$ cat config.mk
export PLATFORM = asap7
export DESIGN_NAME = n64_vdemux_gen_flat
export DESIGN_NICKNAME = d
export VERILOG_FILES = /design/src/rtl/n64rgb_pkg.sv /design/src/rtl/n64_vdemux_gen_if.sv /design/src/rtl/n64_sync_analyzer.sv /design/src/rtl/n64_vdemux_gen.sv /design/src/flat_wrapper.sv
export SDC_FILE = /design/constraint.sdc
export NUM_CORES = 1
export LEC_CHECK = 0
export CAP_MARGIN = 20
export CORE_ASPECT_RATIO = 0.6
export CORE_UTILIZATION = 50
export CORNER = BC
export CTS_BUF_LIST = BUFx16f_ASAP7_75t_R
export DETAILED_ROUTE_END_ITERATION = 10
export DONT_BUFFER_PORTS = 1
export PLACE_DENSITY = 0.68
export SLEW_MARGIN = 10
export SYNTH_ARGS = -nofsm -noshare
export SYNTH_HDL_FRONTEND = slang
export SYNTH_SLANG_ARGS = --single-unit
$ cat constraint.sdc
# times in ps, capacitances in fF
create_clock -name VCLK_i -period 250 [get_ports VCLK_i]
set_input_delay 25 -clock VCLK_i [delete_from_list [all_inputs] [get_ports VCLK_i]]
set_output_delay 25 -clock VCLK_i [all_outputs]
set_load 3 [all_outputs]
$ cat src/rtl/n64rgb_pkg.sv
// n64rgb_pkg
// Shared definitions for the N64 VI demultiplexer slice.
// Contents:
//   SYNC_* : bit positions of the sync flags inside the sync-cycle nibble
//   phase_t : pixel phase encoding (R, G, B capture, then DONE)
//   PAL_THRESH_DEF / MIN_LINES_DEF : default field line-count thresholds
//   BAR_* / test_bar() : RGB on/off triplets of the 8 vertical test bars
package n64rgb_pkg;

  localparam int SYNC_VSYNC = 3;
  localparam int SYNC_CLAMP = 2;
  localparam int SYNC_HSYNC = 1;
  localparam int SYNC_CSYNC = 0;

  typedef enum logic [1:0] {
    PH_R    = 2'd0,
    PH_G    = 2'd1,
    PH_B    = 2'd2,
    PH_DONE = 2'd3
  } phase_t;

  localparam int PAL_THRESH_DEF = 288;
  localparam int MIN_LINES_DEF  = 200;

  // {R,G,B} on/off per bar, left to right
  localparam logic [2:0] BAR_WHITE   = 3'b111;
  localparam logic [2:0] BAR_YELLOW  = 3'b110;
  localparam logic [2:0] BAR_CYAN    = 3'b011;
  localparam logic [2:0] BAR_GREEN   = 3'b010;
  localparam logic [2:0] BAR_MAGENTA = 3'b101;
  localparam logic [2:0] BAR_RED     = 3'b100;
  localparam logic [2:0] BAR_BLUE    = 3'b001;
  localparam logic [2:0] BAR_BLACK   = 3'b000;

  function automatic logic [2:0] test_bar(input logic [2:0] idx);
    logic [2:0] rgb;
    rgb = BAR_BLACK;
    case (idx)
      3'd0: rgb = BAR_WHITE;
      3'd1: rgb = BAR_YELLOW;
      3'd2: rgb = BAR_CYAN;
      3'd3: rgb = BAR_GREEN;
      3'd4: rgb = BAR_MAGENTA;
      3'd5: rgb = BAR_RED;
      3'd6: rgb = BAR_BLUE;
      default: rgb = BAR_BLACK;
    endcase
    return rgb;
  endfunction

endpackage

$ cat src/rtl/n64_vdemux_gen_if.sv
// n64_vdemux_gen_if
// Bundles the VI input bus and the demultiplexed video outputs.
// Ports (signals):
//   nDSYNC_i, D_i[IN_W], nViDeBlur_i, TestPat_i : VI source -> demux
//   R_o/G_o/B_o[OUT_W], nVSYNC_o, nCLAMP_o, nHSYNC_o, nCSYNC_o,
//   PIXEL_VALID_o, PALMODE_o, N64_480I_o, PHASE_ERR_o : demux -> sink
// Modports: master = VI source / consumer side, slave = demultiplexer.
interface n64_vdemux_gen_if #(
  parameter int IN_W  = 7,
  parameter int OUT_W = 8
);
  logic             nDSYNC_i;
  logic [IN_W-1:0]  D_i;
  logic             nViDeBlur_i;
  logic             TestPat_i;
  logic [OUT_W-1:0] R_o;
  logic [OUT_W-1:0] G_o;
  logic [OUT_W-1:0] B_o;
  logic             nVSYNC_o;
  logic             nCLAMP_o;
  logic             nHSYNC_o;
  logic             nCSYNC_o;
  logic             PIXEL_VALID_o;
  logic             PALMODE_o;
  logic             N64_480I_o;
  logic             PHASE_ERR_o;

  modport master (
    output nDSYNC_i, D_i, nViDeBlur_i, TestPat_i,
    input  R_o, G_o, B_o, nVSYNC_o, nCLAMP_o, nHSYNC_o, nCSYNC_o,
           PIXEL_VALID_o, PALMODE_o, N64_480I_o, PHASE_ERR_o
  );

  modport slave (
    input  nDSYNC_i, D_i, nViDeBlur_i, TestPat_i,
    output R_o, G_o, B_o, nVSYNC_o, nCLAMP_o, nHSYNC_o, nCSYNC_o,
           PIXEL_VALID_o, PALMODE_o, N64_480I_o, PHASE_ERR_o
  );
endinterface

$ cat src/rtl/n64_sync_analyzer.sv
// n64_sync_analyzer
// Line counting, NTSC/PAL and 480i detection, and the deblur blanking register.
// Ports:
//   vclk, rst       : pixel clock, async active-high reset
//   sync_cycle      : current cycle is a sync cycle (nDSYNC low)
//   sync_in         : sync nibble on the bus this cycle
//   sync_prev       : previously latched sync nibble (for edge detection)
//   nvideblur       : low requests deblur blanking
//   palmode         : 1 = PAL, 0 = NTSC
//   n64_480i        : interlaced source detected
//   nblank          : 1 = next pixel may be committed
module n64_sync_analyzer
  import n64rgb_pkg::*;
#(
  parameter int LINE_W     = 10,
  parameter int PAL_THRESH = PAL_THRESH_DEF,
  parameter int MIN_LINES  = MIN_LINES_DEF
) (
  input  logic       vclk,
  input  logic       rst,
  input  logic       sync_cycle,
  input  logic [3:0] sync_in,
  input  logic [3:0] sync_prev,
  input  logic       nvideblur,
  output logic       palmode,
  output logic       n64_480i,
  output logic       nblank
);
  logic [LINE_W-1:0] line_cnt;
  logic              field_id;
  logic              hs_fall;
  logic              vs_fall;
  logic              cs_rise;
  logic              unused_clamp;

  assign hs_fall = sync_cycle && sync_prev[SYNC_HSYNC] && !sync_in[SYNC_HSYNC];
  assign vs_fall = sync_cycle && sync_prev[SYNC_VSYNC] && !sync_in[SYNC_VSYNC];
  assign cs_rise = sync_cycle && !sync_prev[SYNC_CSYNC] && sync_in[SYNC_CSYNC];
  assign unused_clamp = sync_in[SYNC_CLAMP] ^ sync_prev[SYNC_CLAMP];

  // A short (glitch) field still restarts the line count and updates the
  // field parity, but must not flip the PAL/NTSC decision.
  always_ff @(posedge vclk or posedge rst) begin
    if (rst) begin
      line_cnt <= '0;
      field_id <= 1'b0;
      palmode  <= 1'b0;
      n64_480i <= 1'b0;
    end else if (vs_fall) begin
      if (int'(line_cnt) >= MIN_LINES)
        palmode <= (int'(line_cnt) > PAL_THRESH);
      field_id <= hs_fall;
      n64_480i <= field_id ^ hs_fall;
      line_cnt <= '0;
    end else if (hs_fall && (line_cnt != '1)) begin
      line_cnt <= line_cnt + 1'b1;
    end
  end

  // Deblur: alternate pixels are held; the phase is re-aligned on each
  // composite sync rise so the blanked column is stable line to line.
  always_ff @(posedge vclk or posedge rst) begin
    if (rst) begin
      nblank <= 1'b1;
    end else if (sync_cycle) begin
      if (nvideblur || n64_480i)
        nblank <= 1'b1;
      else if (cs_rise)
        nblank <= palmode;
      else
        nblank <= ~nblank;
    end
  end

endmodule

$ cat src/rtl/n64_vdemux_gen.sv
// n64_vdemux_gen
// Demultiplexes the N64 VI bus (sync, R, G, B per pixel) into registered
// parallel RGB with separate syncs, a pixel strobe and a malformed-pixel flag.
// Ports:
//   VCLK_i : VI pixel clock (rising edge)
//   RST_i  : asynchronous active-high reset
//   vi     : n64_vdemux_gen_if.slave (VI bus in, RGB/sync/status out)
// Optional feature macro: N64_TESTPAT_EN (8 vertical colour bars on TestPat_i).
module n64_vdemux_gen
  import n64rgb_pkg::*;
#(
  parameter int IN_W       = 7,
  parameter int OUT_W      = 8,
  parameter int LINE_W     = 10,
  parameter int PAL_THRESH = PAL_THRESH_DEF,
  parameter int MIN_LINES  = MIN_LINES_DEF
) (
  input logic             VCLK_i,
  input logic             RST_i,
  n64_vdemux_gen_if.slave vi
);
  phase_t           phase;
  phase_t           phase_nxt;
  logic [IN_W-1:0]  r_stg;
  logic [IN_W-1:0]  g_stg;
  logic [IN_W-1:0]  b_stg;
  logic [3:0]       sync_q;
  logic             seen_sync;
  logic             sync_cycle;
  logic             commit;
  logic             incomplete;
  logic             extra_data;
  logic             palmode;
  logic             n64_480i;
  logic             nblank;
  logic [OUT_W-1:0] r_q, g_q, b_q;
  logic [OUT_W-1:0] r_nxt, g_nxt, b_nxt;
  logic             pixel_valid_q;
  logic             phase_err_q;

  // Repeats the input value bit-wise from the MSB down: widening fills the
  // LSBs with the top bits, narrowing keeps the top OUT_W bits.
  function automatic logic [OUT_W-1:0] adapt(input logic [IN_W-1:0] v);
    logic [OUT_W-1:0] o;
    o = '0;
    for (int i = 0; i < OUT_W; i++)
      o[OUT_W-1-i] = v[IN_W-1-(i % IN_W)];
    return o;
  endfunction

  assign sync_cycle = ~vi.nDSYNC_i;
  assign commit     = sync_cycle && (phase == PH_DONE) && nblank;
  // The very first sync after reset has no preceding pixel to judge.
  assign incomplete = sync_cycle && (phase != PH_DONE) && seen_sync;
  assign extra_data = !sync_cycle && (phase == PH_DONE);

  always_ff @(posedge VCLK_i or posedge RST_i) begin
    if (RST_i) phase <= PH_R;
    else       phase <= phase_nxt;
  end

  always_comb begin
    phase_nxt = phase;
    if (sync_cycle) begin
      phase_nxt = PH_R;
    end else begin
      case (phase)
        PH_R:    phase_nxt = PH_G;
        PH_G:    phase_nxt = PH_B;
        PH_B:    phase_nxt = PH_DONE;
        default: phase_nxt = PH_DONE;
      endcase
    end
  end

  always_ff @(posedge VCLK_i or posedge RST_i) begin
    if (RST_i) begin
      r_stg <= '0;
      g_stg <= '0;
      b_stg <= '0;
    end else if (!sync_cycle) begin
      case (phase)
        PH_R:    r_stg <= vi.D_i;
        PH_G:    g_stg <= vi.D_i;
        PH_B:    b_stg <= vi.D_i;
        default: ;
      endcase
    end
  end

  always_ff @(posedge VCLK_i or posedge RST_i) begin
    if (RST_i) begin
      sync_q    <= 4'hF;
      seen_sync <= 1'b0;
    end else if (sync_cycle) begin
      sync_q    <= vi.D_i[3:0];
      seen_sync <= 1'b1;
    end
  end

  always_ff @(posedge VCLK_i or posedge RST_i) begin
    if (RST_i)                          phase_err_q <= 1'b0;
    else if (incomplete || extra_data)  phase_err_q <= 1'b1;
  end

`ifdef N64_TESTPAT_EN
  logic [9:0] pixel_cnt;
  logic       hsync_fall;
  logic [2:0] bar;

  assign hsync_fall = sync_cycle && sync_q[SYNC_HSYNC] && !vi.D_i[SYNC_HSYNC];
  assign bar        = test_bar(pixel_cnt[8:6]);

  always_ff @(posedge VCLK_i or posedge RST_i) begin
    if (RST_i)                              pixel_cnt <= '0;
    else if (hsync_fall)                    pixel_cnt <= '0;
    else if (commit && (pixel_cnt != '1))   pixel_cnt <= pixel_cnt + 1'b1;
  end

  always_comb begin
    r_nxt = adapt(r_stg);
    g_nxt = adapt(g_stg);
    b_nxt = adapt(b_stg);
    if (vi.TestPat_i) begin
      r_nxt = {OUT_W{bar[2]}};
      g_nxt = {OUT_W{bar[1]}};
      b_nxt = {OUT_W{bar[0]}};
    end
  end
`else
  logic unused_testpat;
  assign unused_testpat = vi.TestPat_i;

  always_comb begin
    r_nxt = adapt(r_stg);
    g_nxt = adapt(g_stg);
    b_nxt = adapt(b_stg);
  end
`endif

  always_ff @(posedge VCLK_i or posedge RST_i) begin
    if (RST_i) begin
      r_q           <= '0;
      g_q           <= '0;
      b_q           <= '0;
      pixel_valid_q <= 1'b0;
    end else begin
      pixel_valid_q <= commit;
      if (commit) begin
        r_q <= r_nxt;
        g_q <= g_nxt;
        b_q <= b_nxt;
      end
    end
  end

  n64_sync_analyzer #(
    .LINE_W     (LINE_W),
    .PAL_THRESH (PAL_THRESH),
    .MIN_LINES  (MIN_LINES)
  ) u_sync_analyzer (
    .vclk       (VCLK_i),
    .rst        (RST_i),
    .sync_cycle (sync_cycle),
    .sync_in    (vi.D_i[3:0]),
    .sync_prev  (sync_q),
    .nvideblur  (vi.nViDeBlur_i),
    .palmode    (palmode),
    .n64_480i   (n64_480i),
    .nblank     (nblank)
  );

  assign vi.R_o           = r_q;
  assign vi.G_o           = g_q;
  assign vi.B_o           = b_q;
  assign vi.nVSYNC_o      = sync_q[SYNC_VSYNC];
  assign vi.nCLAMP_o      = sync_q[SYNC_CLAMP];
  assign vi.nHSYNC_o      = sync_q[SYNC_HSYNC];
  assign vi.nCSYNC_o      = sync_q[SYNC_CSYNC];
  assign vi.PIXEL_VALID_o = pixel_valid_q;
  assign vi.PALMODE_o     = palmode;
  assign vi.N64_480I_o    = n64_480i;
  assign vi.PHASE_ERR_o   = phase_err_q;

endmodule
$ cat src/flat_wrapper.sv
// flat-port wrapper written by rule: the top's interface ports become plain ports
module n64_vdemux_gen_flat import n64rgb_pkg::*;
#(
  parameter int IN_W       = 7,
  parameter int OUT_W      = 8,
  parameter int LINE_W     = 10,
  parameter int PAL_THRESH = PAL_THRESH_DEF,
  parameter int MIN_LINES  = MIN_LINES_DEF
)
  (VCLK_i, RST_i, vi_nDSYNC_i, vi_D_i, vi_nViDeBlur_i, vi_TestPat_i, vi_R_o, vi_G_o, vi_B_o, vi_nVSYNC_o, vi_nCLAMP_o, vi_nHSYNC_o, vi_nCSYNC_o, vi_PIXEL_VALID_o, vi_PALMODE_o, vi_N64_480I_o, vi_PHASE_ERR_o);
  n64_vdemux_gen_if #(.IN_W(IN_W), .OUT_W(OUT_W)) vi_i ();
  input logic VCLK_i;
  input logic RST_i;
  input wire logic [$bits(vi_i.nDSYNC_i)-1:0] vi_nDSYNC_i;
  input wire logic [$bits(vi_i.D_i)-1:0] vi_D_i;
  input wire logic [$bits(vi_i.nViDeBlur_i)-1:0] vi_nViDeBlur_i;
  input wire logic [$bits(vi_i.TestPat_i)-1:0] vi_TestPat_i;
  output wire logic [$bits(vi_i.R_o)-1:0] vi_R_o;
  output wire logic [$bits(vi_i.G_o)-1:0] vi_G_o;
  output wire logic [$bits(vi_i.B_o)-1:0] vi_B_o;
  output wire logic [$bits(vi_i.nVSYNC_o)-1:0] vi_nVSYNC_o;
  output wire logic [$bits(vi_i.nCLAMP_o)-1:0] vi_nCLAMP_o;
  output wire logic [$bits(vi_i.nHSYNC_o)-1:0] vi_nHSYNC_o;
  output wire logic [$bits(vi_i.nCSYNC_o)-1:0] vi_nCSYNC_o;
  output wire logic [$bits(vi_i.PIXEL_VALID_o)-1:0] vi_PIXEL_VALID_o;
  output wire logic [$bits(vi_i.PALMODE_o)-1:0] vi_PALMODE_o;
  output wire logic [$bits(vi_i.N64_480I_o)-1:0] vi_N64_480I_o;
  output wire logic [$bits(vi_i.PHASE_ERR_o)-1:0] vi_PHASE_ERR_o;
  assign vi_i.nDSYNC_i = vi_nDSYNC_i;
  assign vi_i.D_i = vi_D_i;
  assign vi_i.nViDeBlur_i = vi_nViDeBlur_i;
  assign vi_i.TestPat_i = vi_TestPat_i;
  assign vi_R_o = vi_i.R_o;
  assign vi_G_o = vi_i.G_o;
  assign vi_B_o = vi_i.B_o;
  assign vi_nVSYNC_o = vi_i.nVSYNC_o;
  assign vi_nCLAMP_o = vi_i.nCLAMP_o;
  assign vi_nHSYNC_o = vi_i.nHSYNC_o;
  assign vi_nCSYNC_o = vi_i.nCSYNC_o;
  assign vi_PIXEL_VALID_o = vi_i.PIXEL_VALID_o;
  assign vi_PALMODE_o = vi_i.PALMODE_o;
  assign vi_N64_480I_o = vi_i.N64_480I_o;
  assign vi_PHASE_ERR_o = vi_i.PHASE_ERR_o;
  n64_vdemux_gen #(.IN_W(IN_W), .OUT_W(OUT_W), .LINE_W(LINE_W), .PAL_THRESH(PAL_THRESH), .MIN_LINES(MIN_LINES)) u_core (.VCLK_i(VCLK_i), .RST_i(RST_i), .vi(vi_i));
endmodule
Word-level counts from Yosys, hierarchy flattened. Cells that the tools add are included.

Add/sub/neg operators: 1. $lt $le $gt $ge: 2. Equality and inequality tests: 5. Mux-type cells: 6. Bitwise logic cells: 3. Reduce and logical (&&, ||, !) cells: 23.

Operator list (number): $mux 10 (2); $logic_and 1x1->1 (12); $add 10x1->10 const B (1); $ge 10x8->1 const B (1); $gt 10x9->1 const B (1); $ne 10x10->1 const B (1); $reduce_and 2->1 (4); $eq 2x2->1 const B (2); $pmux 2 s2 (1); $logic_not 1->1 (3); $eq 2x1->1 const B (1); $logic_not 2->1 (1); $logic_or 1x1->1 (2); $mux 1 (2); $mux 2 (1); $ne 2x2->1 const B (1); $not 1->1 (2); $reduce_bool 2->1 (1); $xor 1x1->1 (1).

Register bits: 68. Bits of input ports: 12. Output and inout port bits: 32. Word-level logic and storage cells: 56.

Depth between registers and ports, before layout. Gate-level depths: netlist (run 1).

Word-level depth: 6. Gate-level depth with buffers: 6.

Modules after synthesis. Synthesis (run 1) repeated with hierarchy kept, for this count alone.

Cell total of the unflattened synthesis: 296. Area total of the unflattened synthesis: 45.621 µm².

Modules (own cells, without submodules): n64_vdemux_gen (instances 1, cells an instance 214, area an instance 33.884 µm²); n64_sync_analyzer (instances 1, cells an instance 82, area an instance 11.737 µm²).

Worst setup path before layout (run 1). OpenSTA, ideal clock, no wires.

Path type: flip-flop to flip-flop. Start: reg u_core.u_sync_analyzer.line_cnt[3]. End: reg u_core.u_sync_analyzer.line_cnt[8]. Library setup time: 14.8 ps. Arrival: 175.7 ps. Required time: 235.2 ps. Setup slack: 59.6 ps. Stages on the path, launching flop included: 5. Period minus slack after synthesis: 190.4 ps. Cell sequence: DFFASRHQNx1 > OR5x1 > OR5x1 > NAND2x1 > AND3x2.

Longest elaborated chain between the ends: 3.

Ends and longest elaborated chain: from (decl) (line n64_sync_analyzer.sv:29) `logic [LINE_W-1:0] line_cnt;`; from (signal assigned) (line n64_sync_analyzer.sv:56) `line_cnt <= line_cnt + 1'b1;`; $add 10x1->10 or $ne 10x10->1 (tied branches) (line n64_sync_analyzer.sv:56, n64_sync_analyzer.sv:55); $mux 10 or $logic_and 1x1->1 (tied branches) (line n64_sync_analyzer.sv:55) `end else if (hs_fall && (line_cnt != '1)) begin`; $mux 10 or $reduce_bool 2->1 (tied branches).

Several ways; a longest one is shown, not always the timed one. The select of a mux whose other input is x is not followed. A chain may end at the register's enable or synchronous reset.

Final worst setup path (run 1). Same ends and word-level chain as after synthesis.

==> summary.txt, run 1 <==
Outcome
  – Status: finished, violations left
  – Failing checks: negative hold slack

Routing
  – Post-route ant nets: 0
  – Via-to-Cell Ratio: 6.58
  – Wire per inst: 1.81 µm
  – Vias: 2658
  – DR iter-0 viols: 84
  – Drt total wl: 733 µm
  – DRC Markers: 0
  – DR pass1 iterations: 3

Setup path
  – CP Launch Type: register
  – Worst-path fanout max: 6
  – CP max stage delay: 55 ps
  – Most used cell, CP: OR5x1
  – CP Cell Sequence: OR5x1 > OR5x1 > NAND2x1 > AND3x2
  – WS Path Type: register to register
  – Critical Path AT: 224 ps
  – Worst EP required: 272 ps
  – CP max stage cell: DFFASRHQNx1
  – Setup crit end kind: register

Timing
  – WHS: -1.70 ps
  – Slew @ Worst Pin: 131 ps
  – Max frequency: 4950 MHz
  – Final Hold Viols: 6
  – Final setup violation count: 0
  – Final Critical Period: 202 ps
  – Final TNS setup: 0 ps
  – Slew Limit Fails: 0
  – Slew headroom: 0.590
  – Setup Skew: 2.78 ps
  – RSZ-0062 raised after global routing: false
  – Period Utilization, post-route: 0.807

Synthesis
  – Post-Syn Instances: 276
  – Area leader, netlist: DFFASRHQNx1
  – Synth area leaders: DFFASRHQNx1, OA21x2, NAND2x1, INVx1, OR3x1
  – Count leader, synth: DFFASRHQNx1
  – Sequential area share after synthesis: 0.575
  – Yosys warning count: 1
  – Synth Flop Type: DFFASRHQNx1
  – Largest family of logic cells by synthesized area: simple AND/OR/NAND/NOR gates
  – Asr flop ratio synth: 1.00
  – Syn Area/Cell: 0.155 µm²
  – #FFs+latches synth: 65
  – Adder-cell area share of the yosys netlist: 0
  – Xor/xnor cell area share of the yosys netlist: 0.00374
  – Synth cell types: 26
  – Share of the synthesized area in the top cell type: 0.575
  – Mapped Area: 42.9 µm²
  – Top post-synthesis cells by count: DFFASRHQNx1, NAND2x1, OA21x2
  – Simple-gate portion of the synthesized area: 0.178
  – Post-synthesis compound-gate area fraction: 0.177

Clock tree
  – CTS resizes: 0
  – Later-pin clock latency in the skew report: 37 ps
  – CTS tree: done
  – Longest Clk Path Bufs: 2
  – CTS clk-pin slew, worst paths: 8 ps
  – CTS sink cnt: 65
  – Root buffer cell: BUFx16f
  – TritonCTS Buffers: 9
  – H-tree level count: 3

Layout
  – Post-route design area: 50.4 µm²
  – Non-Filler Instances: 404
  – Footprint of the multi-input gates: 15.4 µm²
  – Net count, final: 359
  – Filler cells: 427
  – Layout area overhead: 17.6%
  – Register area: 24.6 µm²
  – Diode count: 0
  – Proportion of layout cells with a drive suffix above 1: 0.264

Floorplan
  – IO Pins: 44
  – Die X: 14.0 µm
  – Die ar.: 128 µm²
  – Initial Util: 0.514
  – Core area: 83.4 µm²
  – Core Rows: 26
  – Die height: 9.17 µm

Power
  – Power, Total: 0.00140 W
  – Maximum VDD drop: 5.08 mV
  – Total power per unit cell area: 27800 nW/µm²
  – Leakage power: 23.5 nW

Placed design
  – Area after DPL: 46.4 µm²
  – Port Buffers: 0
  – # placed instances: 379
  – GPL Wtd Cong: 0.547
  – Post-DP HPWL: 494 µm

Global route
  – GRT Util Overall: 0.0744
  – Largest net degree at the start of global routing: 44
  – Grt total ovfl: 0
  – Vias in the first global route: 2327
  – First-pass GRT wire length: 1170 µm

Job
  – Max_cap viols: 0

Min path
  – Hold Path Class: input pin to async pin
[final timing paths]
check,from,end,depth (start not counted),slack (ps)
worst max-delay path,u_core.u_sync_analyzer.line_cnt[3],u_core.u_sync_analyzer.line_cnt[8],4,48
worst min-delay path,RST_i,u_core.vi.PIXEL_VALID_o,1,-2
worst max register to register,u_core.u_sync_analyzer.line_cnt[3],u_core.u_sync_analyzer.line_cnt[8],4,48
worst min register to register,u_core.u_sync_analyzer.field_id,u_core.u_sync_analyzer.field_id,1,40
max in group asynchronous,RST_i,u_core.vi.G_o[5],2,169
min in group VCLK_i,vi_nDSYNC_i,u_core.sync_q[2],2,2
[cell usage in the layout, fill, tap and decap left out, drive strengths merged]
cell / count
AND3: 6
INV: 46
NOR2: 4
OR3: 15
AOI221: 1
OR4: 1
AND5: 1
BUF: 20
AO22: 1
AND2: 5
OA22: 1
NAND2: 46
OA211: 5
DFFASRHQN: 65
OA21: 46
TIEHI: 65
OAI21: 8
OR5: 3
AO31: 1
AOI21: 1
XOR2: 1
OR2: 4
AO21: 6
[cell families after synthesis]
group                  after synthesis
AO/OA/AOI/OAI                       70
XOR/XNOR                             1
buffers and inverters               54
flip-flops                          65
other                                1
AND/OR/NAND/NOR                     85
[power by group]
group / total [W] / switching, W / internal, W
Combinational: 0.000319 / 0.000182 / 0.000137
Clock: 0.000521 / 0.000184 / 0.000337
Sequential: 0.000559 / 0.0000601 / 0.000499
[timing repair]
item | CTS | global route
hold endpoints to repair | 28 | 0
hold buffers | 9 | 0
setup buffers | 0 | 0
[per-stage QoR]
| stage | hold slack (ps) | util | worst slack (ps) |
|---|---|---|---|
| detailed placement | 21.1 | 0.556 | 51.1 |
| CTS | 1.04 | 0.604 | 49.5 |
| global placement | 20.9 | 0.556 | 52.3 |
| global route | 1.30 | 0.604 | 43.0 |
| floorplan | 27.9 | - | 48.8 |
| finish | -1.70 | 0.604 | 48.2 |
[layout make-up]
cell class | instances | area share
sequential | 65 | 0.489
clock buffer | 9 | 0.0573
clock inverter | 7 | 0.00926
multi-input combinational | 156 | 0.305
tap | 52 | 0.0301
timing repair buffer | 11 | 0.0188
tie | 65 | 0.0564
inverter | 39 | 0.0341
[registers in the layout, indices dropped and copies added (netlist names), 2 cells and up]
| name | count |
|---|---|
| u_core.u_sync_analyzer.line_cnt | 10 |
| u_core.b_stg | 7 |
| u_core.vi.G_o | 7 |
| u_core.phase | 2 |
| u_core.vi.B_o | 7 |
| u_core.r_stg | 7 |
| u_core.g_stg | 7 |
| u_core.sync_q | 4 |
| u_core.vi.R_o | 7 |
[critical path: cells and delay by family (launching register included)]
| family | cells | cell delay [ps] |
|---|---|---|
| flip-flops | 1 | 55 |
| AND/OR/NAND/NOR | 4 | 131 |
[layer usage]
| metal | global-route usage | vias to the layer above | wire length, µm |
|---|---|---|---|
| M2 | 0.182 | 1498 | 293 |
| M7 | 0 | - | 0 |
| M5 | 0.0231 | 0 | 23 |
| M4 | 0.0458 | 37 | 97 |
| M1 | - | 968 | - |
| M6 | 0 | 0 | 0 |
| M3 | 0.120 | 155 | 319 |
(Power assumes the default switching activity.)
==> inputs of run 2 (changes only) <==
--- a/config.mk
+++ b/config.mk
@@ -12,7 +12,7 @@
 export CTS_BUF_LIST = BUFx16f_ASAP7_75t_R
 export DETAILED_ROUTE_END_ITERATION = 10
 export DONT_BUFFER_PORTS = 1
-export PLACE_DENSITY = 0.68
+export PLACE_DENSITY = 0.7
 export SLEW_MARGIN = 10
 export SYNTH_ARGS = -nofsm -noshare
 export SYNTH_HDL_FRONTEND = slang
==> constraint.sdc (replaced) <==
# times in ps, capacitances in fF
create_clock -name VCLK_i -period 181 [get_ports VCLK_i]
set_input_delay 18.1 -clock VCLK_i [delete_from_list [all_inputs] [get_ports VCLK_i]]
set_output_delay 18.1 -clock VCLK_i [all_outputs]
set_load 3 [all_outputs]
==> summary.txt, run 2 (synthesis gave the netlist of run 1 again) <==
Power
  – Total power per unit cell area: 36600 nW/µm² (+32%)
  – Leakage power: 26.8 nW (+14%)
  – Maximum VDD drop: 7.61 mV (+50%)

Global route
  – Vias in the first global route: 2480 (+6.6%)
  – Largest net degree at the start of global routing: 29 (-34%)
  – GRT Util Overall: 0.0807 (+0.00636)
  – Grt total ovfl: 0 (unchanged)
  – First-pass GRT wire length: 1280 µm (+8.9%)

Setup path
  – Critical Path AT: 197 ps (-26 ps)
  – CP Launch Type: register
  – Worst-path fanout max: 4 (-2)
  – Setup crit end kind: register
  – Worst EP required: 202 ps (-70 ps)
  – WS Path Type: register to register

Layout
  – Layout area overhead: 23.7%
  – Non-Filler Instances: 435 (+7.7%)
  – Util after Layout: 0.636 (+0.0315)
  – Proportion of layout cells with a drive suffix above 1: 0.324 (+0.0596)
  – Max FFs per register: 10 (unchanged)
  – Commonest non-fill, non-tap cells in the layout: DFFASRHQNx1, TIEHIx1, NAND2x1, OA21x2, INVx1
  – Largest register by flop count: u_core.u_sync_analyzer.line_cnt
  – Net count, final: 392 (+9.2%)
  – Post-route design area: 53.0 µm² (+5.2%)
  – Filler cells: 432 (+1.2%)
  – Diode count: 0 (unchanged)

Floorplan
  – Die ar.: 128 µm² (unchanged)
  – Core Rows: 26 (unchanged)
  – IO Pins: 44 (unchanged)
  – Initial Util: 0.514 (unchanged)
  – Die height: 9.17 µm (unchanged)
  – Core area: 83.4 µm² (unchanged)
  – Die X: 14.0 µm (unchanged)

Clock tree
  – CTS clk-pin slew, worst paths: 8 ps (about the same)
  – TritonCTS Buffers: 9 (unchanged)
  – CTS sink cnt: 65 (unchanged)
  – Root buffer cell: BUFx16f
  – Later-pin clock latency in the skew report: 36 ps (about the same)
  – CTS resizes: 0 (unchanged)
  – H-tree level count: 3 (unchanged)
  – CTS tree: done
  – Longest Clk Path Bufs: 2 (unchanged)

Timing
  – Final Hold Viols: 0 (-6)
  – Final setup violation count: 0 (unchanged)
  – Worst setup margin: 4.53 ps (-43.6 ps)
  – Setup Skew: 2.27 ps (-0.513 ps)
  – Slew headroom: 0.840 (+0.250)
  – Slew @ Worst Pin: 51.1 ps (-80.0 ps)
  – Max frequency: 5670 MHz (+14%)
  – Period Utilization, post-route: 0.975 (+0.168)
  – RSZ-0062 raised after global routing: false
  – Slew Limit Fails: 0 (unchanged)
  – Final Critical Period: 176 ps (-25.4 ps)

Job
  – Max_cap viols: 0 (unchanged)

Placed design
  – GPL Wtd Cong: 0.523 (-4.4%)
  – Port Buffers: 0 (unchanged)
  – # placed instances: 399 (+5.3%)
  – Pre-CTS WS: 0.354 ps (-50.7 ps)
  – Area after DPL: 48.1 µm² (+3.8%)
  – Post-DP HPWL: 558 µm (+13%)

Routing
  – Vias: 2790 (+5.0%)
  – DR iter-0 viols: 96 (+14%)
  – Wire per inst: 1.84 µm (+1.5%)
  – DRC Markers: 0 (unchanged)
  – Via-to-Cell Ratio: 6.41 (-2.5%)
  – Drt total wl: 801 µm (+9.3%)
  – DR WL M4: 111 µm (+14%)
  – Post-route ant nets: 0 (unchanged)
  – DR pass1 iterations: 3 (unchanged)
  – WL M2: 314 µm (+7.2%)
  – WL M3: 355 µm (+11%)

Outcome
  – Status: finished, final reports clean

Min path
  – Hold Path Class: input pin to register
run 2: cell count changes in the layout (fill, tap and decap cells not counted), sizes merged:
cell / previous run / this run
INV: 46 / 44
BUF: 20 / 53
run 2: layout make-up:
class | instances | area, µm² | share of cell area
tie cells | 65 | 2.84 | 0.0536
clock inverters | 5 | 0.321 | 0.00605
flip-flops and latches | 65 | 24.6 | 0.465
inverters | 39 | 1.72 | 0.0325
well taps | 52 | 1.52 | 0.0286
multi-input cells | 156 | 15.4 | 0.290
repair buffers | 44 | 3.72 | 0.0701
clock buffers | 9 | 2.89 | 0.0545
run 2: metal layers:
metal	global-route usage	part of all wire
M7	0	0
M6	0	0
M3	0.140	0.44
M2	0.198	0.39
M4	0.0415	0.14
M5	0.0195	0.024
run 2: through the flow:
stage          total power [W]  hold WS (ps)  setup TNS, ps
6_report               0.00194          2.00              0
5_1_grt                0.00200         0.916              0
4_1_cts                0.00195        0.0514              0
3_5_place_dp           0.00124          14.6              0
3_3_place_gp           0.00123          14.4              0
2_1_floorplan          0.00119          21.0          -5.78
run 2: power by group:
part	total, W	switching, W	internal, W
sequential	0.000761	0.0000719	0.000689
clock	0.000698	0.000238	0.000460
combinational	0.000482	0.000272	0.000209
run 2: final timing paths:
path,slack (ps),end,cells after the start,from
worst min-delay path,2,u_core.g_stg[0],2,vi_D_i[0]
min in group asynchronous,6,u_core.sync_q[0],3,RST_i
worst max-delay path,5,u_core.u_sync_analyzer.line_cnt[8],4,u_core.u_sync_analyzer.line_cnt[4]
worst max register to register,5,u_core.u_sync_analyzer.line_cnt[8],4,u_core.u_sync_analyzer.line_cnt[4]
worst min register to register,40,u_core.u_sync_analyzer.field_id,1,u_core.u_sync_analyzer.field_id
max in group asynchronous,129,u_core.vi.PHASE_ERR_o,4,RST_i
run 2: critical path, stage by stage, from the launching register on:
cell and delay (ps):
DFFASRHQNx1 42, OR5x1 45, OR5x1 42, NAND2x1 11
AND3x2 20
run 2: what timing repair did:
action | in CTS | in global routing
pin swaps | 2 | 2
setup endpoints to repair | 1 | 3
setup buffers | 2 | 3
cloned | 0 | 0
hold endpoints to repair | 47 | 3
hold buffers | 15 | 2
==> inputs of run 3 (changes only) <==
--- a/config.mk
+++ b/config.mk
@@ -16,4 +16,6 @@
 export SLEW_MARGIN = 10
 export SYNTH_ARGS = -nofsm -noshare
 export SYNTH_HDL_FRONTEND = slang
+export SYNTH_HIERARCHICAL = 1
+export SYNTH_MINIMUM_KEEP_SIZE = 0
 export SYNTH_SLANG_ARGS = --single-unit
==> summary.txt, run 3 <==
Floorplan
  – Die height: 9.40 µm (+2.5%)
  – Core Rows: 27 (+3.8%)
  – Die ar.: 135 µm² (+5.3%)
  – Core area: 89.4 µm² (+7.2%)
  – IO Pins: 44 (unchanged)
  – Die X: 14.3 µm (+2.7%)
  – Initial Util: 0.511 (-0.00346)

Timing
  – Slew Limit Fails: 0 (unchanged)
  – Setup Skew: 2.52 ps (+0.253 ps)
  – Final Hold Viols: 0 (unchanged)
  – Max frequency: 5620 MHz (-0.74%)
  – Slew headroom: 0.630 (-0.210)
  – Final Critical Period: 178 ps (+1.31 ps)
  – Period Utilization, post-route: 0.982 (+0.00726)
  – Slew @ Worst Pin: 118 ps (+67.3 ps)
  – Final setup violation count: 0 (unchanged)

Layout
  – Commonest non-fill, non-tap cells in the layout: DFFASRHQNx1, TIEHIx1, INVx1
  – Net count, final: 406 (+3.6%)
  – Util after Layout: 0.618 (-0.0178)
  – Largest register by flop count: u_core/u_sync_analyzer/line_cnt
  – Layout area overhead: 21.0%
  – Post-route design area: 55.2 µm² (+4.2%)
  – Proportion of layout cells with a drive suffix above 1: 0.244 (-0.0800)
  – Diode count: 0 (unchanged)
  – Max FFs per register: 10 (unchanged)

Routing
  – Vias: 3164 (+13%)
  – Via-to-Cell Ratio: 7.00 (+9.1%)
  – Post-route ant nets: 0 (unchanged)
  – DR pass1 iterations: 4 (+1)
  – Wire per inst: 1.94 µm (+5.5%)
  – DR WL M4: 118 µm (+6.3%)
  – Drt total wl: 878 µm (+9.6%)
  – DRC Markers: 0 (unchanged)
  – DR iter-0 viols: 142 (+48%)
  – WL M2: 345 µm (+9.9%)
  – WL M3: 393 µm (+11%)

Setup path
  – RR Endpoint: u_core/u_sync_analyzer/line_cnt[7]
  – Critical Path AT: 199 ps (+2 ps)
  – R2r startpoint: u_core/u_sync_analyzer/line_cnt[4]
  – Critical Path Source: u_core/u_sync_analyzer/line_cnt[4]
  – CP Launch Type: register
  – WS Path Type: register to register
  – Worst-path fanout max: 4 (unchanged)
  – Setup slack, reg-to-reg: 3 ps (about the same)
  – Worst R2R Path Depth: 5 (+1)
  – Setup crit end kind: register
  – Worst EP required: 202 ps (about the same)

Synthesis
  – Sequential area share after synthesis: 0.540 (-0.0347)
  – Share of the synthesized area in the top cell type: 0.540 (-0.0347)
  – Post-Syn Instances: 296 (+7.2%)
  – Area leader, netlist: DFFASRHQNx1
  – Synth area leaders: DFFASRHQNx1, AOI21x1, AND4x1, INVx1, OA21x2
  – #FFs+latches synth: 65 (unchanged)
  – Count leader, synth: DFFASRHQNx1
  – Asr flop ratio synth: 1.00 (unchanged)
  – Synth Flop Type: DFFASRHQNx1
  – Top post-synthesis cells by count: DFFASRHQNx1, INVx1, AOI21x1
  – Mapped Area: 45.6 µm² (+6.4%)
  – Synth cell types: 29 (+12%)
  – Yosys warning count: 34 (+33)
  – Syn Area/Cell: 0.154 µm² (-0.76%)

Min path
  – Hold Path Class: input pin to register
  – Worst Hold Launch: vi_D_i[2]
  – Hold Path End: u_core/sync_q[2]
  – Hold path depth: 2 (unchanged)

Clock tree
  – Later-pin clock latency in the skew report: 37 ps (about the same)
  – CTS clk-pin slew, worst paths: 8 ps (about the same)
  – Root buffer cell: BUFx16f
  – CTS sink cnt: 65 (unchanged)
  – Longest Clk Path Bufs: 2 (unchanged)
  – H-tree level count: 3 (unchanged)
  – TritonCTS Buffers: 9 (unchanged)
  – CTS tree: done
  – CTS resizes: 0 (unchanged)

Power
  – Total power per unit cell area: 34200 nW/µm² (-6.7%)
  – Maximum VDD drop: 6.82 mV (-10%)
  – Power, Total: 0.00189 W (-2.8%)
  – Leakage power: 28.0 nW (+4.4%)

Global route
  – GRT Util Overall: 0.0867 (+0.00598)
  – Vias in the first global route: 2920 (+18%)
  – Grt total ovfl: 0 (unchanged)
  – Largest net degree at the start of global routing: 25 (-14%)
  – First-pass GRT wire length: 1470 µm (+15%)

Outcome
  – Status: finished, final reports clean

Placed design
  – Port Buffers: 0 (unchanged)
  – Post-DP HPWL: 615 µm (+10%)
  – Area after DPL: 50.3 µm² (+4.6%)
  – GPL Wtd Cong: 0.534 (+2.1%)

Job
  – Max_cap viols: 0 (unchanged)
## run 3: cell types whose count changed in the layout (fill, tap and decap cells not counted), sizes merged, moves of 4 or more
cell,delta
AOI21,+37
NAND2,-35
AND4,+28
OA21,-28
INV,+12
OR3,-5
OR4,+4
## run 3: worst max-delay path by stage
| stage | end | slack [ps] | cells past startpoint |
|---|---|---|---|
| final | u_core/u_sync_analyzer/line_cnt[7] | 3 | 5 |
| after global routing | u_core/u_sync_analyzer/line_cnt[7] | -0.7 | 5 |
| after global placement | u_core/u_sync_analyzer/line_cnt[7] | -3 | 5 |
| after floorplan | u_core/u_sync_analyzer/line_cnt[8] | -12 | 5 |
| after detailed placement | u_core/u_sync_analyzer/line_cnt[7] | -3 | 5 |
| after CTS | u_core/u_sync_analyzer/line_cnt[8] | -4 | 5 |
## run 3: cell type report
cell class              instances  area (µm²)
fillers                       467        34.1
flip-flops and latches         65        24.6
multi-input cells             158        16.8
repair buffers                 45        3.97
clock buffers                   9        2.89
tie cells                      65        2.84
inverters                      50        2.20
well taps                      54        1.57
clock inverters                 6       0.335
## run 3: power by group
group          switching [W]  internal [W]
registers           0.000104      0.000674
clock network       0.000243      0.000459
logic               0.000252      0.000154
## run 3: critical path, cell delays in order (launching register included)
cell and delay (ps):
DFFASRHQNx1 48, OR5x1 34, OR4x1 36, BUFx6f 18, OAI21x1 8, AND3x1 19
## run 3: logic make-up after synthesis
family,Yosys count,share of synthesized area
compound gates,79,0.194
xor+xnor,1,0.00352
buf+inv,71,0.0904
flops,65,0.540
other cells,2,0.00192
simple gates,78,0.170
## run 3: metal layers
layer	vias up	GRT usage	part of all wire
M1	1131	-	-
M2	1724	0.212	0.39
M3	272	0.156	0.45
M4	37	0.0398	0.13
M5	0	0.0187	0.023
M6	0	0	0
M7	-	0	0
## run 3: timing repair
item / CTS / global route
hold endpoints to repair: 51 / 0
setup endpoints to repair: 4 / 8
pin swaps: 5 / 0
setup buffers: 2 / 2
hold buffers: 18 / 0
## run 3: through the flow
stage | setup slack [ps] | setup TNS, ps | instances | hold slack [ps]
floorplan | -11.8 | -22.0 | 359 | 20.4
global placement | -3.00 | -6.02 | 415 | 17.8
detailed placement | -3.19 | -8.22 | 415 | 18.1
CTS | -3.67 | -9.98 | 450 | 0.0654
global route | -0.689 | -0.689 | 452 | 0.160
finish | 3.22 | 0 | 452 | 1.07
